The PDK used here is IHP SG13G2 with a modified .lib file: the timing, capacitance and power values were changed, while the .lef, .gds and wire RC files are unchanged. All results below are for the modified .lib, and differ from what the original PDK gives.

--- config.mk ---
export PLATFORM = ihp-sg13g2
export DESIGN_NAME = wb_gain_stage_flat
export DESIGN_NICKNAME = d
export VERILOG_FILES = /design/src/rtl/wb_pkg.sv /design/src/rtl/wb_gain_stage_if.sv /design/src/rtl/wb_gain_mul.sv /design/src/rtl/wb_gain_stage.sv /design/src/flat_wrapper.sv
export SDC_FILE = /design/constraint.sdc
export NUM_CORES = 1
export LEC_CHECK = 0
export BUFFER_PORTS_ARGS = -buffer_cell sg13g2_buf_2
export CORE_MARGIN = 25
export CORE_UTILIZATION = 57
export CTS_CLUSTER_DIAMETER = 150
export DETAILED_ROUTE_END_ITERATION = 6
export LIB_FILES = /design/modified/sg13g2_stdcell_typ_1p20V_25C.lib
export PLACE_DENSITY_LB_ADDON = 0.12
export SKIP_CTS_REPAIR_TIMING = 1
export SYNTH_ARGS = -nofsm -noshare
export SYNTH_HDL_FRONTEND = slang
export SYNTH_SLANG_ARGS = --single-unit
export TNS_END_PERCENT = 5
--- constraint.sdc ---
create_clock -name clk -period 2.4 [get_ports clk]
set_input_delay 0.24 -clock clk [delete_from_list [all_inputs] [get_ports clk]]
set_output_delay 0.24 -clock clk [all_outputs]
set_load 0.02 [all_outputs]
--- src/rtl/wb_pkg.sv ---
// wb_pkg: shared constants for the white-balance gain stage.
//   DATA_MAX / GAIN_UNITY  : saturation ceiling and the unity gain in Q2.8.
//   *_DEF                  : default widths used by wb_gain_stage parameters.
//   CH0..CH2, NUM_CH       : colour-plane indices.
package wb_pkg;

  localparam int unsigned DATA_W_DEF    = 12;
  localparam int unsigned GAIN_W_DEF    = 10;
  localparam int unsigned GAIN_FRAC_DEF = 8;
  localparam int unsigned STAT_W_DEF    = 36;

  localparam int unsigned DATA_MAX   = 4095;
  localparam int unsigned GAIN_UNITY = 256;

  localparam int unsigned NUM_CH = 3;
  localparam int unsigned CH0    = 0;
  localparam int unsigned CH1    = 1;
  localparam int unsigned CH2    = 2;

endpackage

--- src/rtl/wb_gain_stage_if.sv ---
// wb_gain_stage_if: three-plane pixel stream in and out of the gain stage.
//   master : pixel source side (drives inpvalid/din0..2, observes outvalid/dout0..2)
//   slave  : gain stage side   (receives inpvalid/din0..2, drives outvalid/dout0..2)
interface wb_gain_stage_if #(
  parameter int unsigned DATA_W = 12
);
  logic              inpvalid;
  logic [DATA_W-1:0] din0;
  logic [DATA_W-1:0] din1;
  logic [DATA_W-1:0] din2;
  logic              outvalid;
  logic [DATA_W-1:0] dout0;
  logic [DATA_W-1:0] dout1;
  logic [DATA_W-1:0] dout2;

  modport master (
    output inpvalid, din0, din1, din2,
    input  outvalid, dout0, dout1, dout2
  );

  modport slave (
    input  inpvalid, din0, din1, din2,
    output outvalid, dout0, dout1, dout2
  );
endinterface

--- src/rtl/wb_gain_mul.sv ---
// wb_gain_mul: one colour plane, pipeline stages S2 and S3.
//   S2: prod_q = din * gain (full DATA_W+GAIN_W width).
//   S3: dout_q = saturate((prod_q + half LSB) >> GAIN_FRAC), loaded only
//       when s2_valid is set, otherwise held.
// Ports: clk, rstn (sync, active-low), din/gain (S1 registers),
//        s2_valid (valid of the product currently in prod_q), dout.
module wb_gain_mul #(
  parameter int unsigned DATA_W    = 12,
  parameter int unsigned GAIN_W    = 10,
  parameter int unsigned GAIN_FRAC = 8
) (
  input  logic              clk,
  input  logic              rstn,
  input  logic [DATA_W-1:0] din,
  input  logic [GAIN_W-1:0] gain,
  input  logic              s2_valid,
  output logic [DATA_W-1:0] dout
);

  localparam int unsigned PROD_W = DATA_W + GAIN_W;
  localparam int unsigned RND_W  = PROD_W + 1 - GAIN_FRAC;
  localparam logic [PROD_W:0] HALF = (PROD_W+1)'(1) << (GAIN_FRAC - 1);

  logic [PROD_W-1:0] prod_d, prod_q;
  logic [PROD_W:0]   rnd;
  logic [RND_W-1:0]  r;
  logic [DATA_W-1:0] dout_d, dout_q;

  always_comb begin
    prod_d = PROD_W'(din) * PROD_W'(gain);
    rnd    = {1'b0, prod_q} + HALF;
    r      = rnd[PROD_W:GAIN_FRAC];
    dout_d = dout_q;
    if (s2_valid) begin
      // any bit above DATA_W means the rounded result exceeds the plane max
      dout_d = (|r[RND_W-1:DATA_W]) ? '1 : r[DATA_W-1:0];
    end
  end

  always_ff @(posedge clk) begin
    if (!rstn) begin
      prod_q <= '0;
      dout_q <= '0;
    end else begin
      prod_q <= prod_d;
      dout_q <= dout_d;
    end
  end

  assign dout = dout_q;

endmodule

--- src/rtl/wb_gain_stage.sv ---
// wb_gain_stage: per-channel white-balance gain, latency 3, 1 pixel/clk.
//   clk, rstn           : clock, synchronous active-low reset
//   frame_start         : frame boundary pulse; applies pending gains
//   px (slave)          : inpvalid/din0..2 in, outvalid/dout0..2 out
//   gain_wr/sel/data    : gain write port (sel 3 ignored), Q2.8 gains
//   gain_pending        : a written gain waits for the next frame_start
//   stat_sum0..2        : per-frame pre-gain input sums (WB_STATS_EN)
//   stat_valid          : one-cycle update pulse for stat_sum (WB_STATS_EN)
// Optional feature macro: WB_STATS_EN (stat outputs tie to 0 when undefined).
module wb_gain_stage
  import wb_pkg::*;
#(
  parameter int unsigned DATA_W    = DATA_W_DEF,
  parameter int unsigned GAIN_W    = GAIN_W_DEF,
  parameter int unsigned GAIN_FRAC = GAIN_FRAC_DEF,
  parameter int unsigned STAT_W    = STAT_W_DEF
) (
  input  logic               clk,
  input  logic               rstn,
  input  logic               frame_start,
  wb_gain_stage_if.slave     px,
  input  logic               gain_wr,
  input  logic [1:0]         gain_sel,
  input  logic [GAIN_W-1:0]  gain_data,
  output logic               gain_pending,
  output logic [STAT_W-1:0]  stat_sum0,
  output logic [STAT_W-1:0]  stat_sum1,
  output logic [STAT_W-1:0]  stat_sum2,
  output logic               stat_valid
);

  logic [DATA_W-1:0] din_a  [NUM_CH];
  logic [DATA_W-1:0] dout_a [NUM_CH];

  assign din_a[CH0] = px.din0;
  assign din_a[CH1] = px.din1;
  assign din_a[CH2] = px.din2;

  // Gain double buffer
  logic [GAIN_W-1:0] pend_d [NUM_CH];
  logic [GAIN_W-1:0] pend_q [NUM_CH];
  logic [GAIN_W-1:0] act_d  [NUM_CH];
  logic [GAIN_W-1:0] act_q  [NUM_CH];
  logic              gain_pending_d, gain_pending_q;

  // S1 registers and valid pipe
  logic [DATA_W-1:0] s1_din_d  [NUM_CH];
  logic [DATA_W-1:0] s1_din_q  [NUM_CH];
  logic [GAIN_W-1:0] s1_gain_d [NUM_CH];
  logic [GAIN_W-1:0] s1_gain_q [NUM_CH];
  logic              s1_valid_d, s1_valid_q;
  logic              s2_valid_d, s2_valid_q;
  logic              outvalid_d, outvalid_q;

  always_comb begin
    pend_d         = pend_q;
    act_d          = act_q;
    gain_pending_d = gain_pending_q;
    // apply reads the old pending values; a same-cycle write then lands in
    // pending and re-arms gain_pending, so the write takes precedence here
    if (frame_start) begin
      act_d          = pend_q;
      gain_pending_d = 1'b0;
    end
    if (gain_wr && (gain_sel != 2'd3)) begin
      pend_d[gain_sel] = gain_data;
      gain_pending_d   = 1'b1;
    end

    // S1 captures act_q, i.e. the gains in force before any same-cycle apply
    s1_din_d   = din_a;
    s1_gain_d  = act_q;
    s1_valid_d = px.inpvalid;
    s2_valid_d = s1_valid_q;
    outvalid_d = s2_valid_q;
  end

  always_ff @(posedge clk) begin
    if (!rstn) begin
      pend_q         <= '{default: GAIN_W'(GAIN_UNITY)};
      act_q          <= '{default: GAIN_W'(GAIN_UNITY)};
      gain_pending_q <= 1'b0;
      s1_din_q       <= '{default: '0};
      s1_gain_q      <= '{default: '0};
      s1_valid_q     <= 1'b0;
      s2_valid_q     <= 1'b0;
      outvalid_q     <= 1'b0;
    end else begin
      pend_q         <= pend_d;
      act_q          <= act_d;
      gain_pending_q <= gain_pending_d;
      s1_din_q       <= s1_din_d;
      s1_gain_q      <= s1_gain_d;
      s1_valid_q     <= s1_valid_d;
      s2_valid_q     <= s2_valid_d;
      outvalid_q     <= outvalid_d;
    end
  end

  for (genvar g = 0; g < NUM_CH; g++) begin : g_ch
    wb_gain_mul #(
      .DATA_W    (DATA_W),
      .GAIN_W    (GAIN_W),
      .GAIN_FRAC (GAIN_FRAC)
    ) u_mul (
      .clk      (clk),
      .rstn     (rstn),
      .din      (s1_din_q[g]),
      .gain     (s1_gain_q[g]),
      .s2_valid (s2_valid_q),
      .dout     (dout_a[g])
    );
  end

  assign gain_pending = gain_pending_q;
  assign px.outvalid  = outvalid_q;
  assign px.dout0     = dout_a[CH0];
  assign px.dout1     = dout_a[CH1];
  assign px.dout2     = dout_a[CH2];

`ifdef WB_STATS_EN
  logic [STAT_W-1:0] acc_d  [NUM_CH];
  logic [STAT_W-1:0] acc_q  [NUM_CH];
  logic [STAT_W-1:0] acc_in [NUM_CH];
  logic [STAT_W-1:0] sum_d  [NUM_CH];
  logic [STAT_W-1:0] sum_q  [NUM_CH];
  logic [STAT_W:0]   add;
  logic              stat_valid_d, stat_valid_q;

  always_comb begin
    acc_d        = acc_q;
    acc_in       = acc_q;
    sum_d        = sum_q;
    add          = '0;
    stat_valid_d = frame_start;
    for (int unsigned i = 0; i < NUM_CH; i++) begin
      // acc_in is the accumulator including this cycle's pixel, saturating
      add = {1'b0, acc_q[i]} + (STAT_W+1)'(din_a[i]);
      if (px.inpvalid) begin
        acc_in[i] = add[STAT_W] ? '1 : add[STAT_W-1:0];
      end
      if (frame_start) begin
        sum_d[i] = acc_in[i];
        acc_d[i] = px.inpvalid ? STAT_W'(din_a[i]) : '0;
      end else begin
        acc_d[i] = acc_in[i];
      end
    end
  end

  always_ff @(posedge clk) begin
    if (!rstn) begin
      acc_q        <= '{default: '0};
      sum_q        <= '{default: '0};
      stat_valid_q <= 1'b0;
    end else begin
      acc_q        <= acc_d;
      sum_q        <= sum_d;
      stat_valid_q <= stat_valid_d;
    end
  end

  assign stat_sum0  = sum_q[CH0];
  assign stat_sum1  = sum_q[CH1];
  assign stat_sum2  = sum_q[CH2];
  assign stat_valid = stat_valid_q;
`else
  assign stat_sum0  = '0;
  assign stat_sum1  = '0;
  assign stat_sum2  = '0;
  assign stat_valid = 1'b0;
`endif

endmodule

--- src/flat_wrapper.sv ---
// flat-port wrapper written by rule: the top's interface ports become plain ports
module wb_gain_stage_flat import wb_pkg::*;
#(
  parameter int unsigned DATA_W    = DATA_W_DEF,
  parameter int unsigned GAIN_W    = GAIN_W_DEF,
  parameter int unsigned GAIN_FRAC = GAIN_FRAC_DEF,
  parameter int unsigned STAT_W    = STAT_W_DEF
)
  (clk, rstn, frame_start, gain_wr, gain_sel, gain_data, gain_pending, stat_sum0, stat_sum1, stat_sum2, stat_valid, px_inpvalid, px_din0, px_din1, px_din2, px_outvalid, px_dout0, px_dout1, px_dout2);
  wb_gain_stage_if #(.DATA_W(DATA_W)) px_i ();
  input  logic clk;
  input  logic rstn;
  input  logic frame_start;
  input  logic gain_wr;
  input  logic [1:0] gain_sel;
  input  logic [GAIN_W-1:0] gain_data;
  output logic gain_pending;
  output logic [STAT_W-1:0] stat_sum0;
  output logic [STAT_W-1:0] stat_sum1;
  output logic [STAT_W-1:0] stat_sum2;
  output logic stat_valid;
  input wire logic [$bits(px_i.inpvalid)-1:0] px_inpvalid;
  input wire logic [$bits(px_i.din0)-1:0] px_din0;
  input wire logic [$bits(px_i.din1)-1:0] px_din1;
  input wire logic [$bits(px_i.din2)-1:0] px_din2;
  output wire logic [$bits(px_i.outvalid)-1:0] px_outvalid;
  output wire logic [$bits(px_i.dout0)-1:0] px_dout0;
  output wire logic [$bits(px_i.dout1)-1:0] px_dout1;
  output wire logic [$bits(px_i.dout2)-1:0] px_dout2;
  assign px_i.inpvalid = px_inpvalid;
  assign px_i.din0 = px_din0;
  assign px_i.din1 = px_din1;
  assign px_i.din2 = px_din2;
  assign px_outvalid = px_i.outvalid;
  assign px_dout0 = px_i.dout0;
  assign px_dout1 = px_i.dout1;
  assign px_dout2 = px_i.dout2;
  wb_gain_stage #(.DATA_W(DATA_W), .GAIN_W(GAIN_W), .GAIN_FRAC(GAIN_FRAC), .STAT_W(STAT_W)) u_core (.clk(clk), .rstn(rstn), .frame_start(frame_start), .px(px_i), .gain_wr(gain_wr), .gain_sel(gain_sel), .gain_data(gain_data), .gain_pending(gain_pending), .stat_sum0(stat_sum0), .stat_sum1(stat_sum1), .stat_sum2(stat_sum2), .stat_valid(stat_valid));
endmodule
--- ihp-sg13g2_excerpts/config.mk ---
# Some lines of ihp-sg13g2/config.mk
# A value set with ?= is a default, which the design's own settings replace.
export DONT_USE_CELLS += \
sg13g2_lgcp_1 \
sg13g2_sighold \
sg13g2_slgcp_1 \
sg13g2_dfrbp_2
export MIN_ROUTING_LAYER    ?= Metal2
export MAX_ROUTING_LAYER    ?= Metal5
--- ihp-sg13g2_excerpts/tech.lef ---
# Some lines of ihp-sg13g2/lef/sg13g2_tech.lef
LAYER Metal1
  TYPE ROUTING ;
  DIRECTION HORIZONTAL ;
  PITCH 0.42 ;
  WIDTH 0.16 ;
END Metal1
LAYER Metal2
  TYPE ROUTING ;
  DIRECTION VERTICAL ;
  PITCH 0.48 ;
  WIDTH 0.20 ;
END Metal2
LAYER Metal3
  TYPE ROUTING ;
  DIRECTION HORIZONTAL ;
  PITCH 0.42 ;
  WIDTH 0.20 ;
END Metal3
LAYER Metal4
  TYPE ROUTING ;
  DIRECTION VERTICAL ;
  PITCH 0.48 ;
  WIDTH 0.20 ;
END Metal4
LAYER Metal5
  TYPE ROUTING ;
  DIRECTION HORIZONTAL ;
  PITCH 0.42 ;
  WIDTH 0.20 ;
END Metal5
# Some lines of ihp-sg13g2/lef/sg13g2_stdcell.lef
SITE CoreSite
  CLASS CORE ;
  SIZE 0.48 BY 3.78 ;
END CoreSite
--- ihp-sg13g2_excerpts/setRC.tcl ---
# Some lines of ihp-sg13g2/setRC.tcl
# kohm/um and pF/um, for estimates until the routed wires are extracted.
set_layer_rc -layer Metal2 -resistance 2.53519E-03 -capacitance 1.69121E-04
set_layer_rc -layer Metal3 -resistance 1.54329E-03 -capacitance 1.82832E-04
set_layer_rc -layer Metal4 -resistance 6.31424E-04 -capacitance 1.66454E-04
set_layer_rc -layer Metal5 -resistance 6.84051E-04 -capacitance 8.57431E-05
set_wire_rc -signal -resistance 2.07259E-03 -capacitance 1.73072E-04
set_wire_rc -clock -resistance 2.48603E-03 -capacitance 1.44812E-04
--- ihp-sg13g2_excerpts/modified/cells.lib ---
/* Modified .lib (not the original IHP SG13G2 values) */
/* An excerpt, not the whole library; the values are the modified ones that the flow read. Cells:
   for some kinds of gate, the type with the most instances after synthesis of run 1. Some cells of
   the worst setup path after layout of run 1 are included. Some of that path's arcs have their
   delay table, with only the index points near the path's slews and loads. Of an arc's conditions,
   only those that set its delay on the path are kept. Further tables are examples, with their first
   few index points only. Everything else is left out. */
/* /design/modified/sg13g2_stdcell_typ_1p20V_25C.lib (modified) */
library (sg13g2_stdcell_typ_1p20V_25C) {
  delay_model : table_lookup;
  capacitive_load_unit (1,pf);
  leakage_power_unit : "1pW";
  time_unit : "1ns";
  voltage_unit : "1V";
  input_threshold_pct_fall : 50;
  input_threshold_pct_rise : 50;
  nom_voltage : 1.2;
  output_threshold_pct_fall : 50;
  output_threshold_pct_rise : 50;
  slew_lower_threshold_pct_fall : 20;
  slew_lower_threshold_pct_rise : 20;
  slew_upper_threshold_pct_fall : 80;
  slew_upper_threshold_pct_rise : 80;
  power_lut_template (POWER_7x7ds1) {
    variable_1 : input_transition_time;
    variable_2 : total_output_net_capacitance;
  }
  lu_table_template (TIMING_DELAY_7x7ds1) {
    variable_1 : input_net_transition;
    variable_2 : total_output_net_capacitance;
  }
  power_lut_template (passive_POWER_7x1ds1) {
    variable_1 : input_transition_time;
  }
  cell (sg13g2_a21oi_1) {
    area : 9.072;
    cell_leakage_power : 141.951;
    pin (Y) {
      direction : "output";
      function : "!((A1*A2)+B1)";
    }
    pin (A1) {
      direction : "input";
      capacitance : 0.0020796;
    }
    pin (A2) {
      direction : "input";
      capacitance : 0.00210415;
    }
    pin (B1) {
      direction : "input";
      capacitance : 0.00198602;
    }
  }
  cell (sg13g2_a21oi_2) {
    area : 14.5152;
    pin (Y) {
      direction : "output";
      function : "!((A1*A2)+B1)";
      timing () {
        related_pin : "A1";
        timing_sense : negative_unate;
        timing_type : combinational;
        cell_fall (TIMING_DELAY_7x7ds1) {
          index_1 ("0.0186, 0.0966");
          index_2 ("0.001, 0.0468");
          values ( \
            "0.0335679, 0.124275", \
            "0.0592632, 0.163364" \
          );
        }
      }
    }
    pin (A1) {
      direction : "input";
      capacitance : 0.004011;
    }
    pin (A2) {
      direction : "input";
      capacitance : 0.00419539;
    }
    pin (B1) {
      direction : "input";
      capacitance : 0.00389168;
    }
  }
  cell (sg13g2_and2_1) {
    area : 9.072;
    cell_leakage_power : 123.849;
    pin (X) {
      direction : "output";
      function : "(A*B)";
      timing () {
        related_pin : "A";
        timing_sense : positive_unate;
        timing_type : combinational;
        cell_rise (TIMING_DELAY_7x7ds1) {
          index_1 ("0.0186, 0.0966");
          index_2 ("0.001, 0.0234");
          values ( \
            "0.0543639, 0.110767", \
            "0.0807595, 0.137961" \
          );
        }
      }
    }
    pin (A) {
      direction : "input";
      capacitance : 0.00193235;
    }
    pin (B) {
      direction : "input";
      capacitance : 0.00192745;
    }
  }
  cell (sg13g2_buf_1) {
    area : 7.2576;
    cell_leakage_power : 157.753;
    pin (X) {
      direction : "output";
      function : "A";
    }
    pin (A) {
      direction : "input";
      capacitance : 0.00192388;
    }
  }
  cell (sg13g2_buf_2) {
    area : 9.072;
    pin (X) {
      direction : "output";
      function : "A";
      timing () {
        related_pin : "A";
        timing_sense : positive_unate;
        timing_type : combinational;
        cell_rise (TIMING_DELAY_7x7ds1) {
          index_1 ("0.0186, 0.0966");
          index_2 ("0.001, 0.0468");
          values ( \
            "0.0375658, 0.0845553", \
            "0.0626506, 0.110364" \
          );
        }
      }
    }
    pin (A) {
      direction : "input";
      capacitance : 0.00222637;
    }
  }
  cell (sg13g2_dfrbpq_1) {
    area : 48.9888;
    cell_leakage_power : 474.78;
    pin (Q) {
      direction : "output";
      function : "IQ";
    }
    pin (CLK) {
      direction : "input";
      capacitance : 0.00227114;
      internal_power () {
        rise_power (passive_POWER_7x1ds1) {
          index_1 ("0.0186, 0.0966, 0.174");
          values ( \
            "0.0144713, 0.0139653, 0.0139998" \
          );
        }
      }
    }
    pin (D) {
      direction : "input";
      capacitance : 0.00116409;
    }
    pin (RESET_B) {
      direction : "input";
      capacitance : 0.00417106;
    }
    ff (IQ,IQN) {
      clear : "RESET_B'";
      clocked_on : "CLK";
      next_state : "D";
    }
  }
  cell (sg13g2_dfrbpq_2) {
    area : 50.8032;
    pin (Q) {
      direction : "output";
      function : "IQ";
      timing () {
        related_pin : "CLK";
        timing_sense : non_unate;
        timing_type : rising_edge;
        cell_rise (TIMING_DELAY_7x7ds1) {
          index_1 ("0.0186, 0.0966");
          index_2 ("0.001, 0.0468");
          values ( \
            "0.112211, 0.160294", \
            "0.137369, 0.185446" \
          );
        }
      }
    }
    pin (CLK) {
      direction : "input";
      capacitance : 0.00227883;
    }
    pin (D) {
      direction : "input";
      capacitance : 0.00116709;
    }
    pin (RESET_B) {
      direction : "input";
      capacitance : 0.00420719;
    }
    ff (IQ,IQN) {
      clear : "RESET_B'";
      clocked_on : "CLK";
      next_state : "D";
    }
  }
  cell (sg13g2_inv_1) {
    area : 5.4432;
    cell_leakage_power : 96.3949;
    pin (Y) {
      direction : "output";
      function : "!(A)";
      timing () {
        related_pin : "A";
        timing_sense : negative_unate;
        timing_type : combinational;
        cell_rise (TIMING_DELAY_7x7ds1) {
          index_1 ("0.0186, 0.0966");
          index_2 ("0.001, 0.0234");
          values ( \
            "0.0168631, 0.0696155", \
            "0.0326634, 0.104451" \
          );
        }
      }
    }
    pin (A) {
      direction : "input";
      capacitance : 0.00289612;
    }
  }
  cell (sg13g2_mux2_1) {
    area : 18.144;
    cell_leakage_power : 288.217;
    pin (X) {
      direction : "output";
      function : "(!S*A0)+(S*A1)";
      timing () {
        related_pin : "A0";
        timing_sense : positive_unate;
        timing_type : combinational;
        cell_rise (TIMING_DELAY_7x7ds1) {
          index_1 ("0.0186, 0.0966");
          index_2 ("0.001, 0.0234, 0.039");
          values ( \
            "0.0614324, 0.116346, 0.150862", \
            "0.0890472, 0.144219, 0.178811" \
          );
        }
      }
    }
    pin (A0) {
      direction : "input";
      capacitance : 0.00289177;
    }
    pin (A1) {
      direction : "input";
      capacitance : 0.00299999;
    }
    pin (S) {
      direction : "input";
      capacitance : 0.00525232;
    }
  }
  cell (sg13g2_nand2_1) {
    area : 7.2576;
    cell_leakage_power : 86.9328;
    pin (Y) {
      direction : "output";
      function : "!(A*B)";
      timing () {
        related_pin : "B";
        timing_sense : negative_unate;
        timing_type : combinational;
        cell_fall (TIMING_DELAY_7x7ds1) {
          index_1 ("0.0186, 0.0966");
          index_2 ("0.001, 0.0234");
          values ( \
            "0.0266463, 0.097413", \
            "0.0453677, 0.125446" \
          );
        }
      }
      internal_power () {
        related_pin : "B";
        rise_power (POWER_7x7ds1) {
          index_1 ("0.0186, 0.0966");
          index_2 ("0.001, 0.0234, 0.039");
          values ( \
            "0.00161125, 0.00173311, 0.00171273", \
            "0.00148524, 0.00162067, 0.00162496" \
          );
        }
      }
    }
    pin (A) {
      direction : "input";
      capacitance : 0.00256848;
    }
    pin (B) {
      direction : "input";
      capacitance : 0.00265053;
    }
  }
  cell (sg13g2_nor2_1) {
    area : 7.2576;
    cell_leakage_power : 67.168;
    pin (Y) {
      direction : "output";
      function : "!(A+B)";
      timing () {
        related_pin : "A";
        timing_sense : negative_unate;
        timing_type : combinational;
        cell_rise (TIMING_DELAY_7x7ds1) {
          index_1 ("0.0186, 0.0966");
          index_2 ("0.001, 0.0234");
          values ( \
            "0.0377531, 0.155625", \
            "0.0590495, 0.183636" \
          );
        }
      }
    }
    pin (A) {
      direction : "input";
      capacitance : 0.00276702;
    }
    pin (B) {
      direction : "input";
      capacitance : 0.00265634;
    }
  }
  cell (sg13g2_o21ai_1) {
    area : 9.072;
    cell_leakage_power : 102.578;
    pin (Y) {
      direction : "output";
      function : "!((A1+A2)*B1)";
      timing () {
        related_pin : "A1";
        timing_sense : negative_unate;
        timing_type : combinational;
        cell_rise (TIMING_DELAY_7x7ds1) {
          index_1 ("0.0186, 0.0966");
          index_2 ("0.001, 0.0234, 0.039");
          values ( \
            "0.0487943, 0.163248, 0.241618", \
            "0.0696043, 0.186903, 0.265481" \
          );
        }
      }
    }
    pin (A1) {
      direction : "input";
      capacitance : 0.00229265;
    }
    pin (A2) {
      direction : "input";
      capacitance : 0.00227161;
    }
    pin (B1) {
      direction : "input";
      capacitance : 0.00218255;
    }
  }
  cell (sg13g2_or2_1) {
    area : 9.072;
    cell_leakage_power : 93.0649;
    pin (X) {
      direction : "output";
      function : "(A+B)";
      timing () {
        related_pin : "A";
        timing_sense : positive_unate;
        timing_type : combinational;
        cell_rise (TIMING_DELAY_7x7ds1) {
          index_1 ("0.0186, 0.0966, 0.174");
          index_2 ("0.001, 0.0234");
          values ( \
            "0.0332564, 0.0721812", \
            "0.0551829, 0.0944165", \
            "0.0693232, 0.10907" \
          );
        }
      }
    }
    pin (A) {
      direction : "input";
      capacitance : 0.00185156;
    }
    pin (B) {
      direction : "input";
      capacitance : 0.00172284;
    }
  }
  cell (sg13g2_tiehi) {
    area : 7.2576;
    cell_leakage_power : 70.8406;
    pin (L_HI) {
      direction : "output";
      function : "1";
    }
  }
  cell (sg13g2_xnor2_1) {
    area : 14.5152;
    cell_leakage_power : 218.139;
    pin (Y) {
      direction : "output";
      function : "!(A^B)";
      timing () {
        related_pin : "B";
        timing_sense : positive_unate;
        timing_type : combinational;
        when : "A";
        cell_fall (TIMING_DELAY_7x7ds1) {
          index_1 ("0.0186, 0.0966");
          index_2 ("0.001, 0.0234, 0.039");
          values ( \
            "0.0633071, 0.143607, 0.199595", \
            "0.091483, 0.173906, 0.230087" \
          );
        }
      }
      internal_power () {
        related_pin : "B";
        rise_power (POWER_7x7ds1) {
          index_1 ("0.0186, 0.0966");
          index_2 ("0.001, 0.0234, 0.039");
          values ( \
            "0.0058069, 0.00578277, 0.00565102", \
            "0.00556075, 0.00567584, 0.00564787" \
          );
        }
      }
    }
    pin (A) {
      direction : "input";
      capacitance : 0.00444121;
    }
    pin (B) {
      direction : "input";
      capacitance : 0.00401976;
    }
  }
}
Results with the modified .lib:
== Word-level counts from Yosys, hierarchy flattened ==
Cells that the tools add are included.
Operators by class
  $add $sub $neg: 3
  multipliers: 3
  div/mod/pow operators: 0
  magnitude comparators: 2
  eq/ne operators: 1
  shift-type cells: 0
  muxes and demuxes: 8
  bitwise operators: 1
  reductions and logical operators: 6
Operators by type and width (count)
  $add 22x8->23 const B: 3
  $mul 12x10->22: 3
  $mux 12: 3
  $bwmux 30: 1
  $demux 10 s2: 1
  $mux 10: 1
  $reduce_or 3->1: 3
  $ge 3x3->1 const B: 1
  $lt 3x1->1 const B: 1
  $not 2->3: 1
  $logic_and 1x1->1: 2
  $mux 1: 2
  $ne 2x2->1 const B: 1
  $reduce_bool 2->1: 1
Storage, ports and cells
  register bits after elaboration: 232
  bits in latches: 0
  memory bits (writable): 0
  bits in read-only memories: 0
  bits of input ports: 53
  output and inout bits: 147
  word-level logic and storage cells: 46
  memories: 0

== Longest topological paths before layout ==
Gate-level depths: netlist of run 1.
  depth after elaboration: 6
  depth in mapped cells: 31
  mapped depth without buffers: 22

== Hierarchy ==
Synthesis of run 1 repeated with hierarchy kept, for this count alone.
Second synthesis, totals
  cell total of the unflattened synthesis: 3611
  area, all modules: 43800.4 um^2
Modules (own cells, without submodules)
  wb_gain_mul: times used 3, cells an instance 1041, area each 11328.2 um^2, sequential area each 1322.7 um^2
  wb_gain_stage: times used 1, cells an instance 488, area each 9815.9 um^2, sequential area each 6368.5 um^2

== Worst setup path after synthesis of run 1 ==
No wires, ideal clock.
  path kind: register to register
  start: register u_core.s1_gain_q[22] (netlist bit)
  end: register u_core.g_ch[0].u_mul.prod_q[18]
  arrival time: 2.247 ns
  data required time: 2.320 ns
  path slack: 0.073 ns
  stages on the path, launching flop included: 28
  buffers on the path: 5
  cells stage by stage: dfrbpq_1 > buf_2 > buf_4 > nand2_1 > xor2_1 > xor2_1 > xnor2_1 > xor2_1 > xnor2_1 > or4_1 > a221oi_1 > a21o_1 > buf_2 > a221oi_1 > nor4_2 > nor2b_1 > a21oi_2 > buf_8 > nor2b_2 > a21o_1 > a22oi_1 > buf_2 > a221oi_1 > and2_1 > o21ai_1 > a21oi_1 > xnor2_1 > nor2_1
Between the ends
  longest elaborated chain between the ends: 1
RTL lines
  from (decl): RTL line wb_gain_stage.sv:50  | logic [GAIN_W-1:0] s1_gain_q [NUM_CH];
  from (signal assigned): RTL line wb_gain_stage.sv:93  | s1_gain_q <= s1_gain_d;
  $mul 12x10->22: RTL line wb_gain_mul.sv:30  | prod_d = PROD_W'(din) * PROD_W'(gain);
  to (signal assigned): RTL line wb_gain_mul.sv:45  | prod_q <= prod_d;
  to (decl): RTL line wb_gain_mul.sv:24  | logic [PROD_W-1:0] prod_d, prod_q;
Every way passes these cells.
A chain may end at the register's enable or synchronous reset.

== Worst setup path in the final report of run 1 ==
  start: register u_core.s1_gain_q[25] (netlist bit)
  end: register u_core.g_ch[0].u_mul.prod_q[9]
Same word-level chain as after synthesis.

== Cells and area after synthesis of run 1, for the excerpt's cell types ==
Instances and area
  nand2_1: count 578, total area 4194.9 um^2
  xnor2_1: count 431, total area 6256.1 um^2
  buf_1: count 421, total area 3055.4 um^2
  o21ai_1: count 309, total area 2803.2 um^2
  a21oi_1: count 241, total area 2186.4 um^2
  nor2_1: count 236, total area 1712.8 um^2
  and2_1: count 213, total area 1932.3 um^2
  dfrbpq_1: count 211, total area 10336.6 um^2
  or2_1: count 104, total area 943.5 um^2
  inv_1: count 95, total area 517.1 um^2
  buf_2: count 61, total area 553.4 um^2
  mux2_1: count 16, total area 290.3 um^2
  a21oi_2: count 6, total area 87.1 um^2
  tiehi: count 1, total area 7.3 um^2
  types not in the excerpt (24): count 672, total area 7893.6 um^2
  all cells: count 3595, total area 42770.0 um^2

== Worst setup path after layout of run 1, arc by arc ==
Extracted parasitics: loads include the wires, and delays are computed at the effective capacitance, not at the whole load.
Launch
  path kind: register to register
  clock arrival at the launching flip-flop: 0.1844 ns
Arcs
  dfrbpq_2: timing arc CLK -> Q, edges rise -> rise, wire delay to the input 0.0000 ns, input transition 0.0155 ns, load capacitance 0.0296 pF, cell delay 0.1409 ns, output arrival 0.3253 ns
  nand2_1: timing arc B -> Y, edges rise -> fall, wire delay to the input 0.0003 ns, input transition 0.0476 ns, load capacitance 0.0096 pF, cell delay 0.0620 ns, output arrival 0.3877 ns
  xor2_1: timing arc A -> X, edges fall -> rise, wire delay to the input 0.0001 ns, input transition 0.0503 ns, load capacitance 0.0134 pF, cell delay 0.1268 ns, output arrival 0.5146 ns
  xor2_1: timing arc A -> X, edges rise -> rise, wire delay to the input 0.0001 ns, input transition 0.1181 ns, load capacitance 0.0124 pF, cell delay 0.1614 ns, output arrival 0.6761 ns
  xnor2_1: timing arc B -> Y, edges rise -> rise, wire delay to the input 0.0001 ns, input transition 0.1150 ns, load capacitance 0.0111 pF, cell delay 0.1276 ns, output arrival 0.8038 ns
  xnor2_1: timing arc A -> Y, edges rise -> rise, wire delay to the input 0.0001 ns, input transition 0.1121 ns, load capacitance 0.0138 pF, cell delay 0.1451 ns, output arrival 0.9490 ns
  a21o_1: timing arc B1 -> X, edges rise -> rise, wire delay to the input 0.0001 ns, input transition 0.1262 ns, load capacitance 0.0160 pF, cell delay 0.1310 ns, output arrival 1.0802 ns
  a22oi_1: timing arc A1 -> Y, edges rise -> fall, wire delay to the input 0.0003 ns, input transition 0.0722 ns, load capacitance 0.0119 pF, cell delay 0.1078 ns, output arrival 1.1883 ns
  nor3_1: timing arc A -> Y, edges fall -> rise, wire delay to the input 0.0001 ns, input transition 0.0894 ns, load capacitance 0.0028 pF, cell delay 0.1045 ns, output arrival 1.2929 ns
  a21o_1: timing arc B1 -> X, edges rise -> rise, wire delay to the input 0.0000 ns, input transition 0.0749 ns, load capacitance 0.0169 pF, cell delay 0.1164 ns, output arrival 1.4093 ns
  buf_1: timing arc A -> X, edges rise -> rise, wire delay to the input 0.0003 ns, input transition 0.0749 ns, load capacitance 0.0039 pF, cell delay 0.0551 ns, output arrival 1.4648 ns
  buf_1: timing arc A -> X, edges rise -> rise, wire delay to the input 0.0000 ns, input transition 0.0186 ns, load capacitance 0.0063 pF, cell delay 0.0437 ns, output arrival 1.5085 ns
  [... 12 more ...]
  buf_1: timing arc A -> X, edges rise -> rise, wire delay to the input 0.0002 ns, input transition 0.0337 ns, load capacitance 0.0030 pF, cell delay 0.0416 ns, output arrival 2.0920 ns
  buf_1: timing arc A -> X, edges rise -> rise, wire delay to the input 0.0000 ns, input transition 0.0154 ns, load capacitance 0.0065 pF, cell delay 0.0432 ns, output arrival 2.1352 ns
  buf_1: timing arc A -> X, edges rise -> rise, wire delay to the input 0.0001 ns, input transition 0.0237 ns, load capacitance 0.0038 pF, cell delay 0.0401 ns, output arrival 2.1755 ns
  buf_1: timing arc A -> X, edges rise -> rise, wire delay to the input 0.0000 ns, input transition 0.0168 ns, load capacitance 0.0049 pF, cell delay 0.0405 ns, output arrival 2.2160 ns
  buf_1: timing arc A -> X, edges rise -> rise, wire delay to the input 0.0000 ns, input transition 0.0196 ns, load capacitance 0.0071 pF, cell delay 0.0456 ns, output arrival 2.2616 ns
  buf_1: timing arc A -> X, edges rise -> rise, wire delay to the input 0.0001 ns, input transition 0.0254 ns, load capacitance 0.0087 pF, cell delay 0.0504 ns, output arrival 2.3121 ns
  buf_1: timing arc A -> X, edges rise -> rise, wire delay to the input 0.0001 ns, input transition 0.0296 ns, load capacitance 0.0036 pF, cell delay 0.0416 ns, output arrival 2.3538 ns
  buf_1: timing arc A -> X, edges rise -> rise, wire delay to the input 0.0000 ns, input transition 0.0167 ns, load capacitance 0.0042 pF, cell delay 0.0390 ns, output arrival 2.3928 ns
  buf_2: timing arc A -> X, edges rise -> rise, wire delay to the input 0.0000 ns, input transition 0.0177 ns, load capacitance 0.0100 pF, cell delay 0.0465 ns, output arrival 2.4394 ns
  a21oi_2: timing arc A1 -> Y, edges rise -> fall, wire delay to the input 0.0000 ns, input transition 0.0210 ns, load capacitance 0.0048 pF, cell delay 0.0418 ns, output arrival 2.4812 ns
  xnor2_1: timing arc B -> Y, edges fall -> fall, wire delay to the input 0.0000 ns, input transition 0.0323 ns, load capacitance 0.0068 pF, cell delay 0.0893 ns, output arrival 2.5706 ns
  nor2_1: timing arc A -> Y, edges fall -> rise, wire delay to the input 0.0001 ns, input transition 0.0545 ns, load capacitance 0.0027 pF, cell delay 0.0569 ns, output arrival 2.6275 ns
At the end point
  arrival time: 2.6275 ns
  data required time: 2.5052 ns
  path slack: -0.1224 ns

Results with the modified .lib:
==> results.cfg, run 1 <==
[sta]
maxSlewViolCount = 0
max_freq_mhz = 396
grt_setup_unrepaired = yes
period_share = 1.05
hold_violations = 0
period_needed_ps = 2520
worstMarginPinSlew_ps = 276
slew_headroom = 0.890
fin_ws_ps = -122
clock_skew_ps = 6.99
setup_viol = 12
drv_fanout = 0

[drt]
route.metal3.wl_um = 33400
vias = 23300
vias_per_cell = 5.70
drtIter0Drc = 1331
drc = 0
wl_per_cell_um = 20.7
ant_nets = 0
metal2Wirelength_um = 46800
firstDrtPassIters = 5
dr_wl_metal4_um = 4470
drt-total-wl_um = 84800

[placed_design]
gp_congestion = 0.509
place_inst = 3923
io_buffers = 90
hpwlAfterDp_um = 68700

[global_routing]
grt_max_degree = 9
track_usage = 0.0996
grt_pass1_vias = 21500
overflow = 0
grt_antenna_before_repair = 0
grt_pass1_wl_um = 131000

[die]
row_count = 72
die_h_um = 324
taps = 0
die_x_um = 324
ioPinCount = 200
dieArea_um2 = 105000
start_util = 0.575
core_um2 = 74300

[logic_synthesis]
syn_inst = 3595
synthFlopType = dfrbpq_1
synth-seq-area-share = 0.242
yosys_warnings = 1
syn_area_per_cell_um2 = 11.9
syn_area_um2 = 42800
synth_seq_cells = 211
yosysUniqueCellTypes = 38

[final_layout]
final_common_cell = nand2_1
multi_input_area_um2 = 28100
fin_nets = 4144
n_fill_cell = 4076
fin_util = 0.644
mostFrequentLayoutCells = 559 x nand2_1, 484 x buf_1, 431 x xnor2_1, 309 x o21ai_1, 230 x nor2_1
seq_area_um2 = 10400
n_antenna_cell = 0
area_delta_synth_final_pct = 12.0
drive_gt1_frac = 0.0728
finalNonFillerCells = 4093

[setup_path]
slowest_delay_ps = 160
critPathKind = reg2reg
rr_startpoint = u_core.s1_gain_q[25]$_SDFF_PN0_
critPathLaunch = u_core.s1_gain_q[25]$_SDFF_PN0_
startpoint_type = flop
critPathMaxFanout = 6
critPathCaptureType = flop
crit_top_cell = buf_1
critPathArrivalTime_ps = 2630
crit_required_ps = 2510
crit_slowest_cell = xor2_1

[power_and_ir_drop]
power_density_nw_per_um2 = 218
power.leakage_nw = 2210
ir_worst_vdd_v = 0.0236

[status]
violations = setup timing
status = complete, but fails checks

[min_path]
hold_start = px_din2[10]
min_path_type = in2reg

[clocking]
cts_tree = built
cts-root-buf = buf_8
cts_max_path_buffers = 3
clk_pin_slew_worst_paths_ps = 20
cts_max_level = 2
clk_latency_ps = 190
numCtsBuffers = 33
cts_sinks = 211

[run]
drv_cap = 0
-- final timing paths --
kind / to / slack [ps] / cells after the start
min: u_core.s1_din_q[10]$_SDFF_PN0_ / 160 / 2
max reg2reg: u_core.g_ch[0].u_mul.prod_q[9]$_SDFF_PN0_ / -120 / 35
min reg2reg: u_core.outvalid_d$_SDFF_PN0_ / 180 / 1
max: u_core.g_ch[0].u_mul.prod_q[9]$_SDFF_PN0_ / -120 / 35
-- state kept, by name, summed over array words and instances (netlist names) --
signal / count
u_core.s1_valid_q: 1
u_core.pend_q: 30
u_core.s1_din_q: 36
u_core.g_ch.u_mul.dout: 36
u_core.s1_gain_q: 30
u_core.gain_pending: 1
u_core.outvalid_d: 1
u_core.px.outvalid: 1
u_core.g_ch.u_mul.prod_q: 45
u_core.act_q: 30
-- layout make-up --
type                       count  area share
clock inverter                 2    0.000379
timing repair buffer         651       0.107
tie                          320      0.0485
inverter                      95      0.0108
clock buffer                  35      0.0301
sequential                   211       0.217
multi-input combinational   2779       0.586
-- kinds of logic (layout without fill, tap and decap cells) --
kind of cell,Yosys count,count (layout),synth area share
XOR/XNOR,560,560,0.190
AND/OR/NAND/NOR,1491,1491,0.290
multiplexers,16,16,0.00679
buffers and inverters,603,783,0.108
AO/OA/AOI/OAI,712,712,0.163
flip-flops,211,211,0.242
other,2,320,0.000339
-- where the power goes --
part	total [mW]	switching [mW]	internal [mW]
Sequential	6.48	0.0577	6.43
Combinational	0.805	0.495	0.309
Clock	3.13	0.941	2.19
-- critical path: cells and delay by family, from the launching register on --
family                 cells  cell delay, ps
AO/OA/AOI/OAI              4             400
XOR/XNOR                   5             660
buffers and inverters     23            1020
flip-flops                 1             140
AND/OR/NAND/NOR            3             220
-- cell usage after synthesis, drive strengths merged (13+ instances only) --
| cell | n | area share |
|---|---|---|
| nand4 | 42 | 0.011 |
| a21oi | 247 | 0.053 |
| a22oi | 70 | 0.018 |
| nand2b | 88 | 0.019 |
| nor2b | 59 | 0.013 |
| mux2 | 16 | 0.0068 |
| nand2 | 580 | 0.099 |
| nand3 | 68 | 0.014 |
| a221oi | 34 | 0.012 |
| nand3b | 20 | 0.0059 |
| dfrbpq | 211 | 0.24 |
| nor2 | 238 | 0.041 |
| o21ai | 309 | 0.066 |
| or3 | 13 | 0.0039 |
| inv | 95 | 0.012 |
| xnor2 | 431 | 0.15 |
| xor2 | 129 | 0.044 |
| buf | 508 | 0.096 |
| nor3 | 35 | 0.0078 |
| and2 | 213 | 0.045 |
| a21o | 52 | 0.015 |
| nor4 | 16 | 0.0046 |
| or2 | 104 | 0.022 |
-- stage by stage --
step / TNS, ps / area [µm²] / total power, mW / worst slack (ps) / hold slack (ps)
6_report: -774 / 47900 / 10.4 / -122 / 160
3_5_place_dp: -924 / 45000 / 7.26 / -141 / 175
4_1_cts: -1000 / 46400 / 10.4 / -152 / 130
2_1_floorplan: 0 / 45100 / 7.08 / 73.5 / 171
3_3_place_gp: -71.9 / 45000 / 7.23 / -36.6 / 174
5_1_grt: -3880 / 47900 / 10.7 / -315 / 121
-- metal layers --
| layer | up-vias | track usage | share of wire |
|---|---|---|---|
| Metal4 | 4 | 0.00457 | 0.053 |
| Metal1 | 12300 | - | - |
| Metal5 | - | 0 | 0.000071 |
| Metal2 | 10300 | 0.261 | 0.55 |
| Metal3 | 749 | 0.145 | 0.39 |
Note: power is estimated with default switching activity, not from simulation.
==> run 2: changes to the inputs <==
Settings changed: CORE_UTILIZATION 57 to 58, CTS_BUF_LIST set to sg13g2_buf_2 sg13g2_buf_4 sg13g2_buf_8.
Results with the modified .lib:
==> run 2 against run 1 <==
  * The flow still finishes with violations (setup timing)
  * Wire length is 2.0% lower
  * Cell area shrank 2.2%
  * Worst hold slack better by 9.0 ps
  * Die area down 1.5%
  * Core utilization hardly changed
  * Count of clock-buffer cells in the layout unchanged
  * Combinational power down 2%
  * Critical path depth is 8 lower
  * Fmax increased by 3.2%
  * Critical endpoint is now u_core.g_ch[1].u_mul.prod_q[20]$_SDFF_PN0_
  * Largest power group unchanged
  * Highest routed layer unchanged
==> results.cfg, run 2 (synthesized netlist as in run 1, its figures left out) <==
[clocking]
cts_max_level = 2
clk_latency_ps = 180
cts_sinks = 211
clk_pin_slew_worst_paths_ps = 30
cts_max_path_buffers = 3
numCtsBuffers = 33
cts-root-buf = buf_8
cts_tree = built

[drt]
drc = 0
vias_per_cell = 5.67
drtIter0Drc = 1406
ant_nets = 0
vias = 23000
wl_per_cell_um = 20.5
firstDrtPassIters = 5
metal2Wirelength_um = 45500
route.metal3.wl_um = 32800
dr_wl_metal4_um = 4760
drt-total-wl_um = 83100

[setup_path]
rr_startpoint = u_core.s1_gain_q[13]$_SDFF_PN0_
r2r-end = u_core.g_ch[1].u_mul.prod_q[20]$_SDFF_PN0_
crit_required_ps = 2490
rrSetupSlack_ps = -40
slowest_delay_ps = 150
critPathMaxFanout = 6
startpoint_type = flop
critPathKind = reg2reg
critPathCaptureType = flop
r2r_cells = 27
crit_slowest_cell = dfrbpq_2
critPathArrivalTime_ps = 2540

[die]
row_count = 71
start_util = 0.589
core_um2 = 72700
die_h_um = 322
die_x_um = 322
dieArea_um2 = 103000
taps = 0
ioPinCount = 200

[placed_design]
gp_congestion = 0.528
place_area_um2 = 45200
io_buffers = 90
place_ws_ps = -115
hpwlAfterDp_um = 68800
place_inst = 3950

[power_and_ir_drop]
p_seq_frac = 0.696
power.leakage_nw = 2090
p_clk_frac = 0.218
p_int_mw = 7.91
p_comb_frac = 0.085
power_density_nw_per_um2 = 199
swShare = 0.149
power_mw = 9.30
p_sw_mw = 1.39
ir_worst_vdd_v = 0.00773

[min_path]
worstHoldEndpoint = u_core.s1_din_q[20]$_SDFF_PN0_
min_path_type = in2reg
min_path_cells = 2
hold_start = px_din1[8]

[final_layout]
area_delta_synth_final_pct = 9.49
fin_nets = 4110
final_cell_area_um2 = 46800
fin_util = 0.645
largest_reg_flops = 45
largest_register = u_core.g_ch.u_mul.prod_q
final_common_cell = nand2_1
n_antenna_cell = 0
n_fill_cell = 4128
mostFrequentLayoutCells = 574 x nand2_1, 453 x buf_1, 431 x xnor2_1, 309 x o21ai_1, 232 x nor2_1
drive_gt1_frac = 0.0650
finalNonFillerCells = 4060

[global_routing]
grt_max_degree = 9
track_usage = 0.101
overflow = 0
grt_antenna_before_repair = 0
grt_pass1_vias = 21800
grt_pass1_wl_um = 132000

[sta]
setup_viol = 3
period_needed_ps = 2440
fin_ws_ps = -44.6
period_share = 1.02
hold_ws_ps = 169
max_freq_mhz = 409
hold_violations = 0
maxSlewViolCount = 0
clock_skew_ps = 8.89
worstMarginPinSlew_ps = 280
drv_fanout = 0
slew_headroom = 0.888
grt_setup_unrepaired = yes
setup_tns_ps = -101

[status]
violations = setup timing
status = complete, but fails checks

[run]
drv_cap = 0
[run 2: worst max-delay path, delay by kind of cell (launching register included)]
| family | cells | cell delay, ps |
|---|---|---|
| buffers and inverters | 5 | 380 |
| flip-flops | 1 | 150 |
| AND/OR/NAND/NOR | 8 | 670 |
| XOR/XNOR | 4 | 370 |
| AO/OA/AOI/OAI | 10 | 810 |
[run 2: per-layer routing]
| layer | share of wire | up-vias | track usage |
|---|---|---|---|
| Metal5 | 0.00039 | - | 0 |
| Metal4 | 0.057 | 6 | 0.00354 |
| Metal3 | 0.39 | 784 | 0.146 |
| Metal2 | 0.55 | 10000 | 0.269 |
| Metal1 | - | 12200 | - |
[run 2: how the worst max path moves through the flow]
stage,from,endpoint,slack (ps)
CTS,u_core.s1_din_q[14]$_SDFF_PN0_,u_core.g_ch[1].u_mul.prod_q[20]$_SDFF_PN0_,-140
finish,u_core.s1_gain_q[13]$_SDFF_PN0_,u_core.g_ch[1].u_mul.prod_q[20]$_SDFF_PN0_,-40
global placement,u_core.s1_din_q[14]$_SDFF_PN0_,u_core.g_ch[1].u_mul.prod_q[20]$_SDFF_PN0_,-40
floorplan,u_core.s1_gain_q[22]$_SDFF_PN0_,u_core.g_ch[0].u_mul.prod_q[18]$_SDFF_PN0_,70
global route,u_core.s1_gain_q[11]$_SDFF_PN0_,u_core.g_ch[1].u_mul.prod_q[20]$_SDFF_PN0_,-250
detailed placement,u_core.s1_din_q[14]$_SDFF_PN0_,u_core.g_ch[1].u_mul.prod_q[20]$_SDFF_PN0_,-120
[run 2: cell type report]
type / count / area [µm²] / area share
clock buffer: 35 / 797 / 0.0170
clock inverter: 3 / 29.0 / 0.000620
inverter: 95 / 517 / 0.0110
multi-input combinational: 2779 / 28000 / 0.597
sequential: 211 / 10400 / 0.221
tie: 320 / 2320 / 0.0496
timing repair buffer: 617 / 4820 / 0.103
[run 2: power by group through the flow]
stage	sequential, mW	combinational, mW	clock, mW
after floorplan	6.49	0.597	0
after global placement	6.51	0.722	0
after detailed placement	6.51	0.744	0
after CTS	6.47	0.747	2.08
after global routing	6.48	0.888	2.22
final	6.48	0.791	2.03
